===== src/rtl/block_dispatch_pkg.sv =====
// block_dispatch_pkg: shared types and default configuration for block_dispatcher.
//   dispatch_mode_t : scheduling mode selected by the run-time `mode` input
//   DEFAULT_*       : default values for the dispatcher parameters
//   lane_entry_t    : layout of one lane FIFO entry in the default configuration
//                     (the top declares the same layout at its own widths)
package block_dispatch_pkg;

    typedef enum logic {
        DISPATCH_RR        = 1'b0,
        DISPATCH_LEAST_OCC = 1'b1
    } dispatch_mode_t;

    localparam int DEFAULT_BLOCK_WIDTH       = 32;
    localparam int DEFAULT_NUM_LANES         = 4;
    localparam int DEFAULT_SEQUENCE_ID_WIDTH = 8;
    localparam int DEFAULT_LANE_FIFO_DEPTH   = 4;

    typedef struct packed {
        logic [DEFAULT_SEQUENCE_ID_WIDTH-1:0] seq_id;
        logic [DEFAULT_BLOCK_WIDTH-1:0]       data;
    } lane_entry_t;

endpackage


===== src/rtl/block_dispatcher_if.sv =====
// block_dispatcher_if: input stream plus per-lane output streams of the dispatcher.
//   data_in / data_in_valid / data_in_ready : single input block stream
//   lane_data / lane_seq_id / lane_valid    : per-lane head-of-FIFO outputs
//   lane_ready                              : per-lane consumer ready
// Modports: master = producer/consumer side (testbench, framer, lanes),
//           slave  = the dispatcher.
//
// Handshake: every stream transfers exactly on a rising edge where valid and
// ready are both high; valid never depends on ready, and data is held stable
// by the sender while valid is high and ready is low.
interface block_dispatcher_if
    import block_dispatch_pkg::*;
#(
    parameter int BLOCK_WIDTH       = DEFAULT_BLOCK_WIDTH,
    parameter int NUM_LANES         = DEFAULT_NUM_LANES,
    parameter int SEQUENCE_ID_WIDTH = DEFAULT_SEQUENCE_ID_WIDTH
);
    logic [BLOCK_WIDTH-1:0]                          data_in;
    logic                                            data_in_valid;
    logic                                            data_in_ready;
    logic [NUM_LANES-1:0][BLOCK_WIDTH-1:0]           lane_data;
    logic [NUM_LANES-1:0][SEQUENCE_ID_WIDTH-1:0]     lane_seq_id;
    logic [NUM_LANES-1:0]                            lane_valid;
    logic [NUM_LANES-1:0]                            lane_ready;

    modport master (
        output data_in, data_in_valid, lane_ready,
        input  data_in_ready, lane_data, lane_seq_id, lane_valid
    );

    modport slave (
        input  data_in, data_in_valid, lane_ready,
        output data_in_ready, lane_data, lane_seq_id, lane_valid
    );
endinterface


===== src/rtl/lane_fifo.sv =====
// lane_fifo: synchronous FIFO holding one lane's pending entries.
//   clock, reset (sync, active-low)
//   push, push_data : write an entry (ignored when full)
//   pop             : drop the head entry (ignored when empty)
//   head            : current head entry, read straight from the storage registers
//   full, empty, occupancy : fill status after the most recent edge
// Push and pop in the same cycle are both honoured when the FIFO is not full.
module lane_fifo #(
    parameter int WIDTH = 40,
    parameter int DEPTH = 4,
    localparam int OCC_W = $clog2(DEPTH + 1)
) (
    input  logic             clock,
    input  logic             reset,
    input  logic             push,
    input  logic [WIDTH-1:0] push_data,
    input  logic             pop,
    output logic [WIDTH-1:0] head,
    output logic             full,
    output logic             empty,
    output logic [OCC_W-1:0] occupancy
);
    localparam int PTR_W = $clog2(DEPTH);

    logic [WIDTH-1:0] mem [DEPTH];
    logic [PTR_W-1:0] rd_ptr;
    logic [PTR_W-1:0] wr_ptr;
    logic [OCC_W-1:0] count;
    logic             do_push;
    logic             do_pop;

    assign do_push = push && !full;
    assign do_pop  = pop && !empty;

    // Storage is cleared on reset so the head reads zero until the first write.
    always_ff @(posedge clock) begin
        if (!reset) begin
            for (int i = 0; i < DEPTH; i++) begin
                mem[i] <= '0;
            end
            rd_ptr <= '0;
            wr_ptr <= '0;
            count  <= '0;
        end else begin
            if (do_push) begin
                mem[wr_ptr] <= push_data;
                wr_ptr      <= wr_ptr + PTR_W'(1);
            end
            if (do_pop) begin
                rd_ptr <= rd_ptr + PTR_W'(1);
            end
            case ({do_push, do_pop})
                2'b10:   count <= count + OCC_W'(1);
                2'b01:   count <= count - OCC_W'(1);
                default: count <= count;
            endcase
        end
    end

    assign head      = mem[rd_ptr];
    assign full      = (count == OCC_W'(DEPTH));
    assign empty     = (count == '0);
    assign occupancy = count;
endmodule


===== src/rtl/block_dispatcher.sv =====
// block_dispatcher: tags each accepted input block with a wrapping sequence ID
// and buffers it in one of NUM_LANES per-lane FIFOs.
//   clock, reset (sync, active-low)
//   mode            : 0 = strict round-robin, 1 = least-occupied lane
//   bus (slave)     : input stream and per-lane output streams
//   lane_occupancy  : entries held per lane
//   seq_next        : tag the next accepted block will carry
//   busy            : any lane non-empty
//   stat_accepted   : accepted-block counter
//   stat_stall      : cycles with data_in_valid high and data_in_ready low
// Optional feature: define BLOCK_DISPATCHER_STATS_EN to build the saturating
// statistics counters; otherwise both stat ports read zero.
module block_dispatcher
    import block_dispatch_pkg::*;
#(
    parameter int BLOCK_WIDTH       = DEFAULT_BLOCK_WIDTH,
    parameter int NUM_LANES         = DEFAULT_NUM_LANES,
    parameter int SEQUENCE_ID_WIDTH = DEFAULT_SEQUENCE_ID_WIDTH,
    parameter int LANE_FIFO_DEPTH   = DEFAULT_LANE_FIFO_DEPTH,
    localparam int OCC_W            = $clog2(LANE_FIFO_DEPTH + 1)
) (
    input  logic                                clock,
    input  logic                                reset,
    input  logic                                mode,
    block_dispatcher_if.slave                   bus,
    output logic [NUM_LANES-1:0][OCC_W-1:0]     lane_occupancy,
    output logic [SEQUENCE_ID_WIDTH-1:0]        seq_next,
    output logic                                busy,
    output logic [31:0]                         stat_accepted,
    output logic [31:0]                         stat_stall
);
    localparam int LANE_W = $clog2(NUM_LANES);

    typedef struct packed {
        logic [SEQUENCE_ID_WIDTH-1:0] seq_id;
        logic [BLOCK_WIDTH-1:0]       data;
    } entry_t;

    dispatch_mode_t       mode_sel;
    logic [LANE_W-1:0]    rr_ptr;
    logic [LANE_W-1:0]    least_idx;
    logic [OCC_W-1:0]     least_occ;
    logic [LANE_W-1:0]    target;
    logic                 in_ready;
    logic                 accept;
    logic [NUM_LANES-1:0] lane_full;
    logic [NUM_LANES-1:0] lane_empty;
    logic [NUM_LANES-1:0] lane_push;
    entry_t               push_entry;
    entry_t               lane_head [NUM_LANES];

    assign mode_sel = dispatch_mode_t'(mode);

    // Lowest occupancy wins; strict '<' keeps ties on the lowest index.
    always_comb begin
        least_idx = '0;
        least_occ = lane_occupancy[0];
        for (int i = 1; i < NUM_LANES; i++) begin
            if (lane_occupancy[i] < least_occ) begin
                least_idx = LANE_W'(i);
                least_occ = lane_occupancy[i];
            end
        end
    end

    // Ready is built only from registered fill state, never from lane_ready,
    // so a pop on a full lane frees it one cycle later.
    always_comb begin
        target   = rr_ptr;
        in_ready = 1'b0;
        if (mode_sel == DISPATCH_RR) begin
            target   = rr_ptr;
            in_ready = !lane_full[rr_ptr];
        end else begin
            target   = least_idx;
            in_ready = !(&lane_full);
        end
    end

    assign bus.data_in_ready = in_ready;
    assign accept            = bus.data_in_valid && in_ready;
    assign push_entry        = '{seq_id: seq_next, data: bus.data_in};

    always_ff @(posedge clock) begin
        if (!reset) begin
            rr_ptr   <= '0;
            seq_next <= '0;
        end else if (accept) begin
            seq_next <= seq_next + SEQUENCE_ID_WIDTH'(1);
            // The round-robin pointer only moves on a round-robin acceptance.
            if (mode_sel == DISPATCH_RR) begin
                rr_ptr <= (rr_ptr == LANE_W'(NUM_LANES - 1)) ? '0 : rr_ptr + LANE_W'(1);
            end
        end
    end

    for (genvar i = 0; i < NUM_LANES; i++) begin : g_lane
        assign lane_push[i] = accept && (target == LANE_W'(i));

        lane_fifo #(
            .WIDTH($bits(entry_t)),
            .DEPTH(LANE_FIFO_DEPTH)
        ) u_fifo (
            .clock     (clock),
            .reset     (reset),
            .push      (lane_push[i]),
            .push_data (push_entry),
            .pop       (bus.lane_ready[i] && !lane_empty[i]),
            .head      (lane_head[i]),
            .full      (lane_full[i]),
            .empty     (lane_empty[i]),
            .occupancy (lane_occupancy[i])
        );

        assign bus.lane_data[i]   = lane_head[i].data;
        assign bus.lane_seq_id[i] = lane_head[i].seq_id;
        assign bus.lane_valid[i]  = !lane_empty[i];
    end

    assign busy = !(&lane_empty);

`ifdef BLOCK_DISPATCHER_STATS_EN
    logic [31:0] accepted_q;
    logic [31:0] stall_q;

    always_ff @(posedge clock) begin
        if (!reset) begin
            accepted_q <= '0;
            stall_q    <= '0;
        end else begin
            if (accept && (accepted_q != '1)) begin
                accepted_q <= accepted_q + 32'd1;
            end
            if (bus.data_in_valid && !in_ready && (stall_q != '1)) begin
                stall_q <= stall_q + 32'd1;
            end
        end
    end

    assign stat_accepted = accepted_q;
    assign stat_stall    = stall_q;
`else
    assign stat_accepted = '0;
    assign stat_stall    = '0;
`endif
endmodule


===== src/flat_wrapper.sv =====
// flat-port wrapper written by rule: the top's interface ports become plain ports
module block_dispatcher_flat import block_dispatch_pkg::*;
#(
    parameter int BLOCK_WIDTH       = DEFAULT_BLOCK_WIDTH,
    parameter int NUM_LANES         = DEFAULT_NUM_LANES,
    parameter int SEQUENCE_ID_WIDTH = DEFAULT_SEQUENCE_ID_WIDTH,
    parameter int LANE_FIFO_DEPTH   = DEFAULT_LANE_FIFO_DEPTH,
    localparam int OCC_W            = $clog2(LANE_FIFO_DEPTH + 1)
)
  (clock, reset, mode, lane_occupancy, seq_next, busy, stat_accepted, stat_stall, bus_data_in, bus_data_in_valid, bus_lane_ready, bus_data_in_ready, bus_lane_data, bus_lane_seq_id, bus_lane_valid);
  block_dispatcher_if #(.BLOCK_WIDTH(BLOCK_WIDTH), .NUM_LANES(NUM_LANES), .SEQUENCE_ID_WIDTH(SEQUENCE_ID_WIDTH)) bus_i ();
  input  logic clock;
  input  logic reset;
  input  logic mode;
  output logic [NUM_LANES-1:0][OCC_W-1:0] lane_occupancy;
  output logic [SEQUENCE_ID_WIDTH-1:0] seq_next;
  output logic busy;
  output logic [31:0] stat_accepted;
  output logic [31:0] stat_stall;
  input wire logic [$bits(bus_i.data_in)-1:0] bus_data_in;
  input wire logic [$bits(bus_i.data_in_valid)-1:0] bus_data_in_valid;
  input wire logic [$bits(bus_i.lane_ready)-1:0] bus_lane_ready;
  output wire logic [$bits(bus_i.data_in_ready)-1:0] bus_data_in_ready;
  output wire logic [$bits(bus_i.lane_data)-1:0] bus_lane_data;
  output wire logic [$bits(bus_i.lane_seq_id)-1:0] bus_lane_seq_id;
  output wire logic [$bits(bus_i.lane_valid)-1:0] bus_lane_valid;
  assign bus_i.data_in = bus_data_in;
  assign bus_i.data_in_valid = bus_data_in_valid;
  assign bus_i.lane_ready = bus_lane_ready;
  assign bus_data_in_ready = bus_i.data_in_ready;
  assign bus_lane_data = bus_i.lane_data;
  assign bus_lane_seq_id = bus_i.lane_seq_id;
  assign bus_lane_valid = bus_i.lane_valid;
  block_dispatcher #(.BLOCK_WIDTH(BLOCK_WIDTH), .NUM_LANES(NUM_LANES), .SEQUENCE_ID_WIDTH(SEQUENCE_ID_WIDTH), .LANE_FIFO_DEPTH(LANE_FIFO_DEPTH)) u_core (.clock(clock), .reset(reset), .mode(mode), .bus(bus_i), .lane_occupancy(lane_occupancy), .seq_next(seq_next), .busy(busy), .stat_accepted(stat_accepted), .stat_stall(stat_stall));
endmodule

===== config.mk =====
export PLATFORM = asap7
export DESIGN_NAME = block_dispatcher_flat
export DESIGN_NICKNAME = d
export VERILOG_FILES = /design/src/rtl/block_dispatch_pkg.sv /design/src/rtl/block_dispatcher_if.sv /design/src/rtl/lane_fifo.sv /design/src/rtl/block_dispatcher.sv /design/src/flat_wrapper.sv
export SDC_FILE = /design/constraint.sdc
export NUM_CORES = 1
export LEC_CHECK = 0
export ABC_AREA = 1
export CORE_UTILIZATION = 50
export CORNER = BC
export DETAILED_ROUTE_END_ITERATION = 10
export DONT_BUFFER_PORTS = 1
export GPL_ROUTABILITY_DRIVEN = 0
export HOLD_SLACK_MARGIN = 5.0
export PLACE_DENSITY_LB_ADDON = 0.1
export SETUP_SLACK_MARGIN = 40.0
export SYNTH_ARGS = -nofsm -noshare
export SYNTH_HDL_FRONTEND = slang
export SYNTH_SLANG_ARGS = --single-unit

===== constraint.sdc =====
# times in ps, capacitances in fF
create_clock -name clock -period 350 [get_ports clock]
set_clock_uncertainty 20 [all_clocks]
set_input_delay 70 -clock clock [delete_from_list [all_inputs] [get_ports clock]]
set_output_delay 70 -clock clock [all_outputs]
set_load 1 [all_outputs]

==> Word level (Yosys, flattened, before mapping) <==
Memories as Yosys holds them, arrays and structs flattened. A register that Yosys moved wholly into a read port is not among the register bits.
Cells that the tools add are included.
{ "word_totals": {"inputBits": 40, "ff_bits": 38, "word_cells": 148, "n_memories": 4, "ramBits": 640} }
{ "memory_table": {"columns": ["name", "words", "width", "rd", "rd_ports_with_merged_regs", "write_ports", "line", "rtl"], "rows": [
  ["u_core.g_lane[0].u_fifo.mem", 4, 40, 1, 1, 4, "lane_fifo.sv:25", "logic [WIDTH-1:0] mem [DEPTH];"],
  ["u_core.g_lane[1].u_fifo.mem", 4, 40, 1, 1, 4, "lane_fifo.sv:25", null],
  ["u_core.g_lane[2].u_fifo.mem", 4, 40, 1, 1, 4, "lane_fifo.sv:25", null],
  ["u_core.g_lane[3].u_fifo.mem", 4, 40, 1, 1, 4, "lane_fifo.sv:25", null]
]} }
{ "classes": {"eq_ne": 16, "reduce_logical": 44, "n_mux": 47, "bitwise": 1, "magnitude_cmp": 4, "addsub": 18} }
{ "op_table": {"columns": ["operator", "n"], "rows": [
  ["40-bit 2-to-1 mux", 4],
  ["40-bit OR reduction", 4],
  ["2-bit 2-to-1 mux", 16],
  ["3-bit case mux with 2 select lines", 4],
  ["1-bit 2-to-1 mux", 20],
  ["2-bit by 1-bit adder with 2-bit output (second input constant)", 9],
  ["1-bit logical AND", 17],
  ["2-bit equality test (second input constant)", 7],
  ["3-bit by 1-bit adder with 3-bit output (second input constant)", 4],
  ["3-bit equality test (second input constant)", 4],
  ["3-bit zero test", 4],
  ["3-bit by 1-bit subtractor with 3-bit output (second input constant)", 4],
  ["1-bit zero test", 11],
  ["2-bit by 1-bit equality test with 1-bit output (second input constant)", 5],
  ["3-bit < comparator", 3],
  ["8-bit by 1-bit adder with 8-bit output (second input constant)", 1],
  ["4-bit AND reduction", 2],
  ["2-bit nonzero test", 4],
  ["3-bit 2-to-1 mux", 2],
  ["2-bit by 3-bit < comparator with 1-bit output (second input constant)", 1],
  ["1-bit binary-select mux with 2-bit select", 1],
  ["2-bit zero test", 1],
  ["2-bit AND reduction", 1],
  ["1-bit inverter", 1]
]} }

==> Longest topological paths before layout <==
Gate-level depths: netlist of the first run.
{ "logic_depth": {"word_depth": 15, "ltp_mapped": 21} }

==> By module <==
From an unflattened synthesis of the first run, not the netlist that was laid out.
{ "unflattened": {"cells_unflattened": 3135, "hier_area_um2": 445.711} }
{ "modules_own_cells": {"columns": ["module", "area_each_um2", "instances", "cells_per_inst"], "rows": [
  ["lane_fifo", 106.201, 4, 726],
  ["block_dispatcher", 20.908, 1, 231]
]} }

==> Worst setup path after synthesis of the first run <==
Ideal clock, no wire load.
{ "synth_path": {"path_kind": "reg-to-reg", "from": "register u_core.g_lane[1].u_fifo.count[2]", "to": "memory u_core.g_lane[1].u_fifo.mem[1][30]", "path_buffers": 1, "arrival_ps": 366.5, "slack_ps": -48.6, "stages_incl_launch_ff": 20, "period_less_slack_ps": 398.6, "setup_ps": 12.1, "path_cell_list": "DFFHQNx1 > INVx4 > NOR2x2 > INVx2 > OAI21x1 > NAND2x1 > NAND2x2 > AOI21x1 > AOI21x1 > NAND2x1 > AOI21x1 > NOR2x1 > OAI21x1 > OAI21x1 > NOR2x2 > NAND2x2 > NOR2x2 > NAND2x2 > BUFx12f > OAI22x1"} }
{ "synth_lines": {"columns": ["element", "line", "rtl"], "rows": [
  ["from (decl)", "lane_fifo.sv:28", "logic [OCC_W-1:0] count;"],
  ["from (signal assigned)", "lane_fifo.sv:53", "2'b10: count <= count + OCC_W'(1);"],
  ["from (signal assigned)", "lane_fifo.sv:54", "2'b01: count <= count - OCC_W'(1);"],
  ["from (signal assigned)", "lane_fifo.sv:55", "default: count <= count;"],
  ["to (decl)", "lane_fifo.sv:25", null]
]} }

==> metrics.cfg, run 1 <==
[run_status]
status=finished with violations
violations=negative setup slack

[floorplanning]
initial_core_util_pct=50.7
die_x_um=31.8
fp.coreArea_um2=874
fp.dieH_um=31.8
rows=109
die_area_um2=1010
io_pins=290

[critical_path]
path_cells=INVx3 > NOR2x1 > NOR2x1 > OAI21x1 > NOR2x1 > OAI21x1 > NAND2x1 > AOI21x1 > NAND2x1 > AOI21x1 > NOR2x1 > OAI21x1 > OAI21x1 > BUFx3 > NAND2x1 > NOR2x1 > AO21x2 > BUFx6f > OAI22x1
cp_top_family=compound AO/OA/AOI/OAI gates
arrival_ps=447
crit_buf_inv=3
critPathMostFrequentCell=NOR2x1
cp_max_fo=20
startpoint_type=flop
cp-end-kind=flop
crit_slowest_cell=DFFHQNx2
critical_path_required_ps=384
max_stage_delay_ps=53
worstSetupPathType=reg2reg

[timing]
finalSetupViolCount=660
fin_crit_ps=413
finalHoldViolations=0
grt_setup_unrepaired=true
worst_slack_ps=-62.8
fmax_mhz=2420
worst_pin_slew_ps=175
slew_headroom_pct=45.2
whs_ps=11.2
final_max_slew_viol_count=0
period_share_pct=118

[route]
wl_m4_um=1240
drt-initial-drc-count=583
wl_per_cell_um=3.16
drt-pass1-iter-count=4
antenna_left=0
vias=30900
vias_per_cell=8.37
wl_m2_um=4150
wl_m3_um=5880
route.final.wire_length_um=11700
drc_errors=0

[place]
dpl.cell_count=3418
dp_hpwl_um=7800
dpl-instance-area_um2=457
io_buffer_count=0

[cells_and_area]
finalNonFillerCells=3695
fin_nets=3436
postLayoutCellArea_um2=507
diodes=0
nFillCells=4342
drive_gt1_share_pct=21.3
area_delta_synth_final_pct=14.3

[synthesis]
synth_compound_area_share_pct=35.0
synth.top_cells.by_area=DFFHQNx1 45%, OAI22x1 17%, AO21x1 13%
async_flop_share_pct=0
synth_fa_ha_area_share_pct=0
yosys.area_share.simple_pct=11.7
syn_inst=3174
synth_comb_area_leader=compound AO/OA/AOI/OAI gates
synth_top_area_cell=DFFHQNx1
synth_area_um2=443
ys_ff_latch=686
synth_cell_types=27
synthFlopType=DFFHQNx1
syn_area_per_cell_um2=0.140
synth_xor_area_share_pct=0
yosysSeqAreaShare_pct=45.1
synth_common_cells=686 x DFFHQNx1, 675 x AO21x1, 513 x OAI22x1
synth_most_common_cell=DFFHQNx1
yosys_warnings=1
synth_top_area_share_pct=45.1

[grt]
busiest_layer=M3
grt_max_degree=81
m4_usage_pct=3.34
grt_use_total_pct=12.8
grt_use_m3_pct=28.0
grt_overflow_total=0
grt_pass1_wl_um=16100
grt_pass1_vias=27600
grt_use_m2_pct=27.7

[pwr]
ir_drop_v=0.00594
power_density_nw_per_um2=17300
cellLeakagePower_nw=339

[clock_tree]
cts_buffers=37
htreeDepth=2
cts.clk_slew.worst_paths_ps=21
cts.sinks=686
cts_tree=done
clk_latency_ps=74
cts-root-buf=BUFx8
clk_path_buf_depth=3

[flow_run]
cap_violations=0

[hold_path]
worstHoldPathType=in2reg

report_power, final:
part	switching [mW]	internal, mW
Clock	1.05	1.11
Sequential	0.154	3.29
Combinational	1.77	1.36
Total	2.98	5.77
state kept, by name, summed over array words and instances (netlist names), named ones only:
register and flops:
u_core.g_lane.u_fifo.rd_ptr 8, u_core.g_lane.u_fifo.mem 640, u_core.seq_next 8, u_core.g_lane.u_fifo.occupancy 12, u_core.g_lane.u_fifo.wr_ptr 8, u_core.rr_ptr 2
path summary, 6_finish.rpt:
check / startpoint / to / slack [ps] / cells after the start
worst max register to register: u_core.g_lane[1].u_fifo.occupancy[0] / u_core.g_lane[0].u_fifo.mem[0][13] / -63 / 19
worst min-delay path: bus_lane_ready[0] / u_core.g_lane[0].u_fifo.rd_ptr[0] / 11 / 3
worst max-delay path: u_core.g_lane[1].u_fifo.occupancy[0] / u_core.g_lane[0].u_fifo.mem[0][13] / -63 / 19
worst min register to register: u_core.g_lane[1].u_fifo.mem[0][14] / u_core.g_lane[1].u_fifo.mem[0][14] / 14 / 1
kinds of logic after synthesis:
| group | Yosys count |
|---|---|
| simple gates | 570 |
| compound gates | 1372 |
| other cells | 1 |
| flops | 686 |
| buf+inv | 545 |
stage by stage:
step	utilization, %	setup TNS [ps]	total power, mW	setup slack, ps
3_3_place_gp	52.2	-24989	6.23	-46.5
3_5_place_dp	52.2	-27110	6.25	-50.8
6_report	58.0	-33301	8.74	-62.8
5_1_grt	58.0	-40265	8.96	-69.8
2_1_floorplan	-	-20889	5.78	-45.9
4_1_cts	55.5	-27740	8.43	-49.9
cell usage in the layout, fill, tap and decap left out, types with 6 or more instances in the layout:
cell and n:
BUFx3 143, DFFHQNx2 9, INVx1 179, DFFHQNx1 677, OA21x2 12, OAI22x1 513
BUFx2 87, AOI21x1 22, BUFx12 6, TIELOx1 64, BUFx12f 37, AO21x1 664
NAND3x1 8, BUFx6f 175, NAND2x1 314, NOR2x2 11, AND2x2 26, AO21x2 11
BUFx4 8, BUFx16f 35, OAI21x1 151, NAND2x2 105, INVx2 11, NOR2x1 56
BUFx4f 22, AND3x1 30, BUFx8 7, OR4x1 14
final cells by class:
| type | count | area [um^2] | share of cell area (%) |
|---|---|---|---|
| clock inverters | 5 | 0.510 | 0.101 |
| repair inverters | 3 | 0.219 | 0.0432 |
| clock buffers | 60 | 14.1 | 2.79 |
| multi-input cells | 1943 | 214 | 42.2 |
| repair buffers | 464 | 58.0 | 11.4 |
| well taps | 273 | 7.96 | 1.57 |
| flip-flops and latches | 686 | 200 | 39.5 |
| tie cells | 64 | 2.80 | 0.552 |
| inverters | 197 | 9.27 | 1.83 |
routing by layer:
metal  share of wire [%]  up-vias
M7                 0.017        -
M6                     0        2
M5                   3.4        4
M4                    11      268
M3                    50     1927
M2                    36    17400
M1                     -    11300
worst reg2reg max path, stage by stage, from the launching register on:
cell      delay (ps)
DFFHQNx2          53
INVx3              8
NOR2x1             9
NOR2x1            11
OAI21x1           25
NOR2x1            21
OAI21x1           14
NAND2x1            9
AOI21x1           27
NAND2x1           18
AOI21x1           12
NOR2x1            11
OAI21x1           14
OAI21x1           12
BUFx3             17
NAND2x1            8
NOR2x1            20
AO21x2            30
BUFx6f            19
OAI22x1           37
timing repair:
item,CTS,global route
endpoints found under the setup margin,822,826
setup buffers,16,44
pin swaps,33,154
gates resized for setup,129,322
gates cloned,18,56
hold buffers,78,0
endpoints found under the hold margin,137,0
Power figures use the tool's default switching activity.
==> run 2, diff against run 1 <==
- clock period: 350 -> 520 ps (I/O delays scaled with it)
==> run 2 against run 1 <==
Net effect: the run now ends clean; critical endpoint is now u_core.g_lane[2].u_fifo.mem[1][11]; critical path depth unchanged; utilization down 5.7 points; worst hold slack better by 1.1 ps; register-to-register slack better by 100 ps; routed wire length down 13%; sequential power down 32%; die area did not move; sequential share of layout area grew 4.3 points; combinational power fell by 46%.
==> metrics.cfg, run 2 (synthesized netlist as in run 1, its figures left out) <==
[route]
wl_per_cell_um=3.01
vias_per_cell=8.41
route.final.wire_length_um=10100
drc_errors=0
vias=28200
drt-initial-drc-count=593
drt-pass1-iter-count=4
antenna_left=0

[grt]
grt_use_total_pct=11.7
grt_pass1_vias=25900
grt_use_m2_pct=25.5
grt_use_m3_pct=25.3
grt_pass1_wl_um=15000
m4_usage_pct=3.79
grt_max_degree=81
grt_overflow_total=0
busiest_layer=M2

[floorplanning]
io_pins=290
fp.dieH_um=31.8
rows=109
fp.coreArea_um2=874
die_area_um2=1010
initial_core_util_pct=50.7
die_x_um=31.8

[timing]
final_max_slew_viol_count=0
worst_pin_slew_ps=251
finalSetupViolCount=0
slew_headroom_pct=21.5
finalHoldViolations=0
setup_tns_ps=0
grt_setup_unrepaired=false
fmax_mhz=2090
whs_ps=12.3
fin_crit_ps=479
period_share_pct=92.2

[critical_path]
startpoint_type=flop
max_stage_delay_ps=60
crit_slowest_cell=DFFHQNx2
cp_max_fo=37
path_cells=INVx5 > NOR2x1 > NOR2x1 > AOI21x1 > NAND2x1 > NAND2x2 > AOI21x1 > AOI21x1 > NAND2x1 > AOI21x1 > NOR2x1 > OAI21x1 > OAI21x1 > NOR2x1 > NAND2x2 > NOR2x2 > BUFx16f > NAND2x2 > OAI22x1
worstSetupPathType=reg2reg
arrival_ps=523
critical_path_required_ps=564
cp-end-kind=flop

[clock_tree]
clk_path_buf_depth=3
cts.clk_slew.worst_paths_ps=15
clk_latency_ps=73
htreeDepth=2
cts_buffers=37
cts_hold_buf=0
cts_tree=done
cts-root-buf=BUFx8
cts.sinks=686

[cells_and_area]
final_common_cell=DFFHQNx1
drive_gt1_share_pct=9.47
multi_input_area_um2=208
diodes=0
postLayoutCellArea_um2=457
fin_nets=3099
most-common-layout-cells=676 x DFFHQNx1, 675 x AO21x1, 513 x OAI22x1
nFillCells=4404
area_delta_synth_final_pct=3.07
largest-register=u_core.g_lane.u_fifo.mem
post-route-util_pct=52.3
largest_reg_flops=640
regArea_um2=200

[pwr]
power_density_nw_per_um2=12000
cellLeakagePower_nw=270
ir_drop_v=0.00386
power.total_mw=5.49

[place]
dp_hpwl_um=7430
io_buffer_count=0
dpl-instance-area_um2=440

[flow_run]
cap_violations=0

[hold_path]
worstHoldPathType=in2reg

[run_status]
status=finished, final reports clean

-- run 2: final cells by class --
type                            instances  share of cell area (%)
Multi-Input combinational cell       1942                    45.6
Sequential cell                       686                    43.8
Timing Repair Buffer                  131                    3.04
Clock buffer                           53                    3.03
Inverter                              197                    1.98
Tap cell                              273                    1.74
Tie cell                               64                   0.613
Clock inverter                         10                   0.220
-- run 2: what timing repair did --
item,in CTS,in global routing
setup buffers,0,15
endpoints found under the setup margin,0,321
resized for setup,0,26
-- run 2: per-stage QoR --
step           setup slack (ps)  cells
2_1_floorplan               121   3237
3_3_place_gp               50.0   3278
3_5_place_dp               47.6   3278
4_1_cts                    47.8   3341
5_1_grt                    31.2   3356
6_report                   40.8   3356
-- run 2: power by group --
group | total (mW) | switching (mW) | leakage, nW | internal (mW)
sequential | 2.34 | 0.122 | 113 | 2.22
combinational | 1.69 | 1.04 | 142 | 0.660
clock | 1.46 | 0.707 | 14.2 | 0.753
total | 5.49 | 1.86 | 270 | 3.63
-- run 2: metal layers --
metal / part of all wire, % / wire length (um) / vias up
M1: - / - / 10700
M2: 36 / 3640 / 15900
M3: 51 / 5170 / 1396
M4: 9.6 / 973 / 241
M5: 3.1 / 318 / 2
M6: 0 / 0 / 0
M7: 0 / 0 / -
-- run 2: path summary, 6_finish.rpt --
path	startpoint	to	slack, ps	cells after the start
worst min-delay path	bus_data_in[17]	u_core.g_lane[0].u_fifo.mem[3][17]	12	2
worst max register to register	u_core.g_lane[0].u_fifo.occupancy[1]	u_core.g_lane[2].u_fifo.mem[1][11]	41	19
worst max-delay path	u_core.g_lane[0].u_fifo.occupancy[1]	u_core.g_lane[2].u_fifo.mem[1][11]	41	19
worst min register to register	u_core.g_lane[0].u_fifo.mem[1][3]	u_core.g_lane[0].u_fifo.mem[1][3]	14	1
-- run 2: worst max-delay path: cells and delay by family, from the launching register on --
family                 cells  cell delay (ps)
DFF                        1               60
buffers and inverters      2               41
and+or+nand+nor           10              181
AOI/OAI and AO/OA          7              104
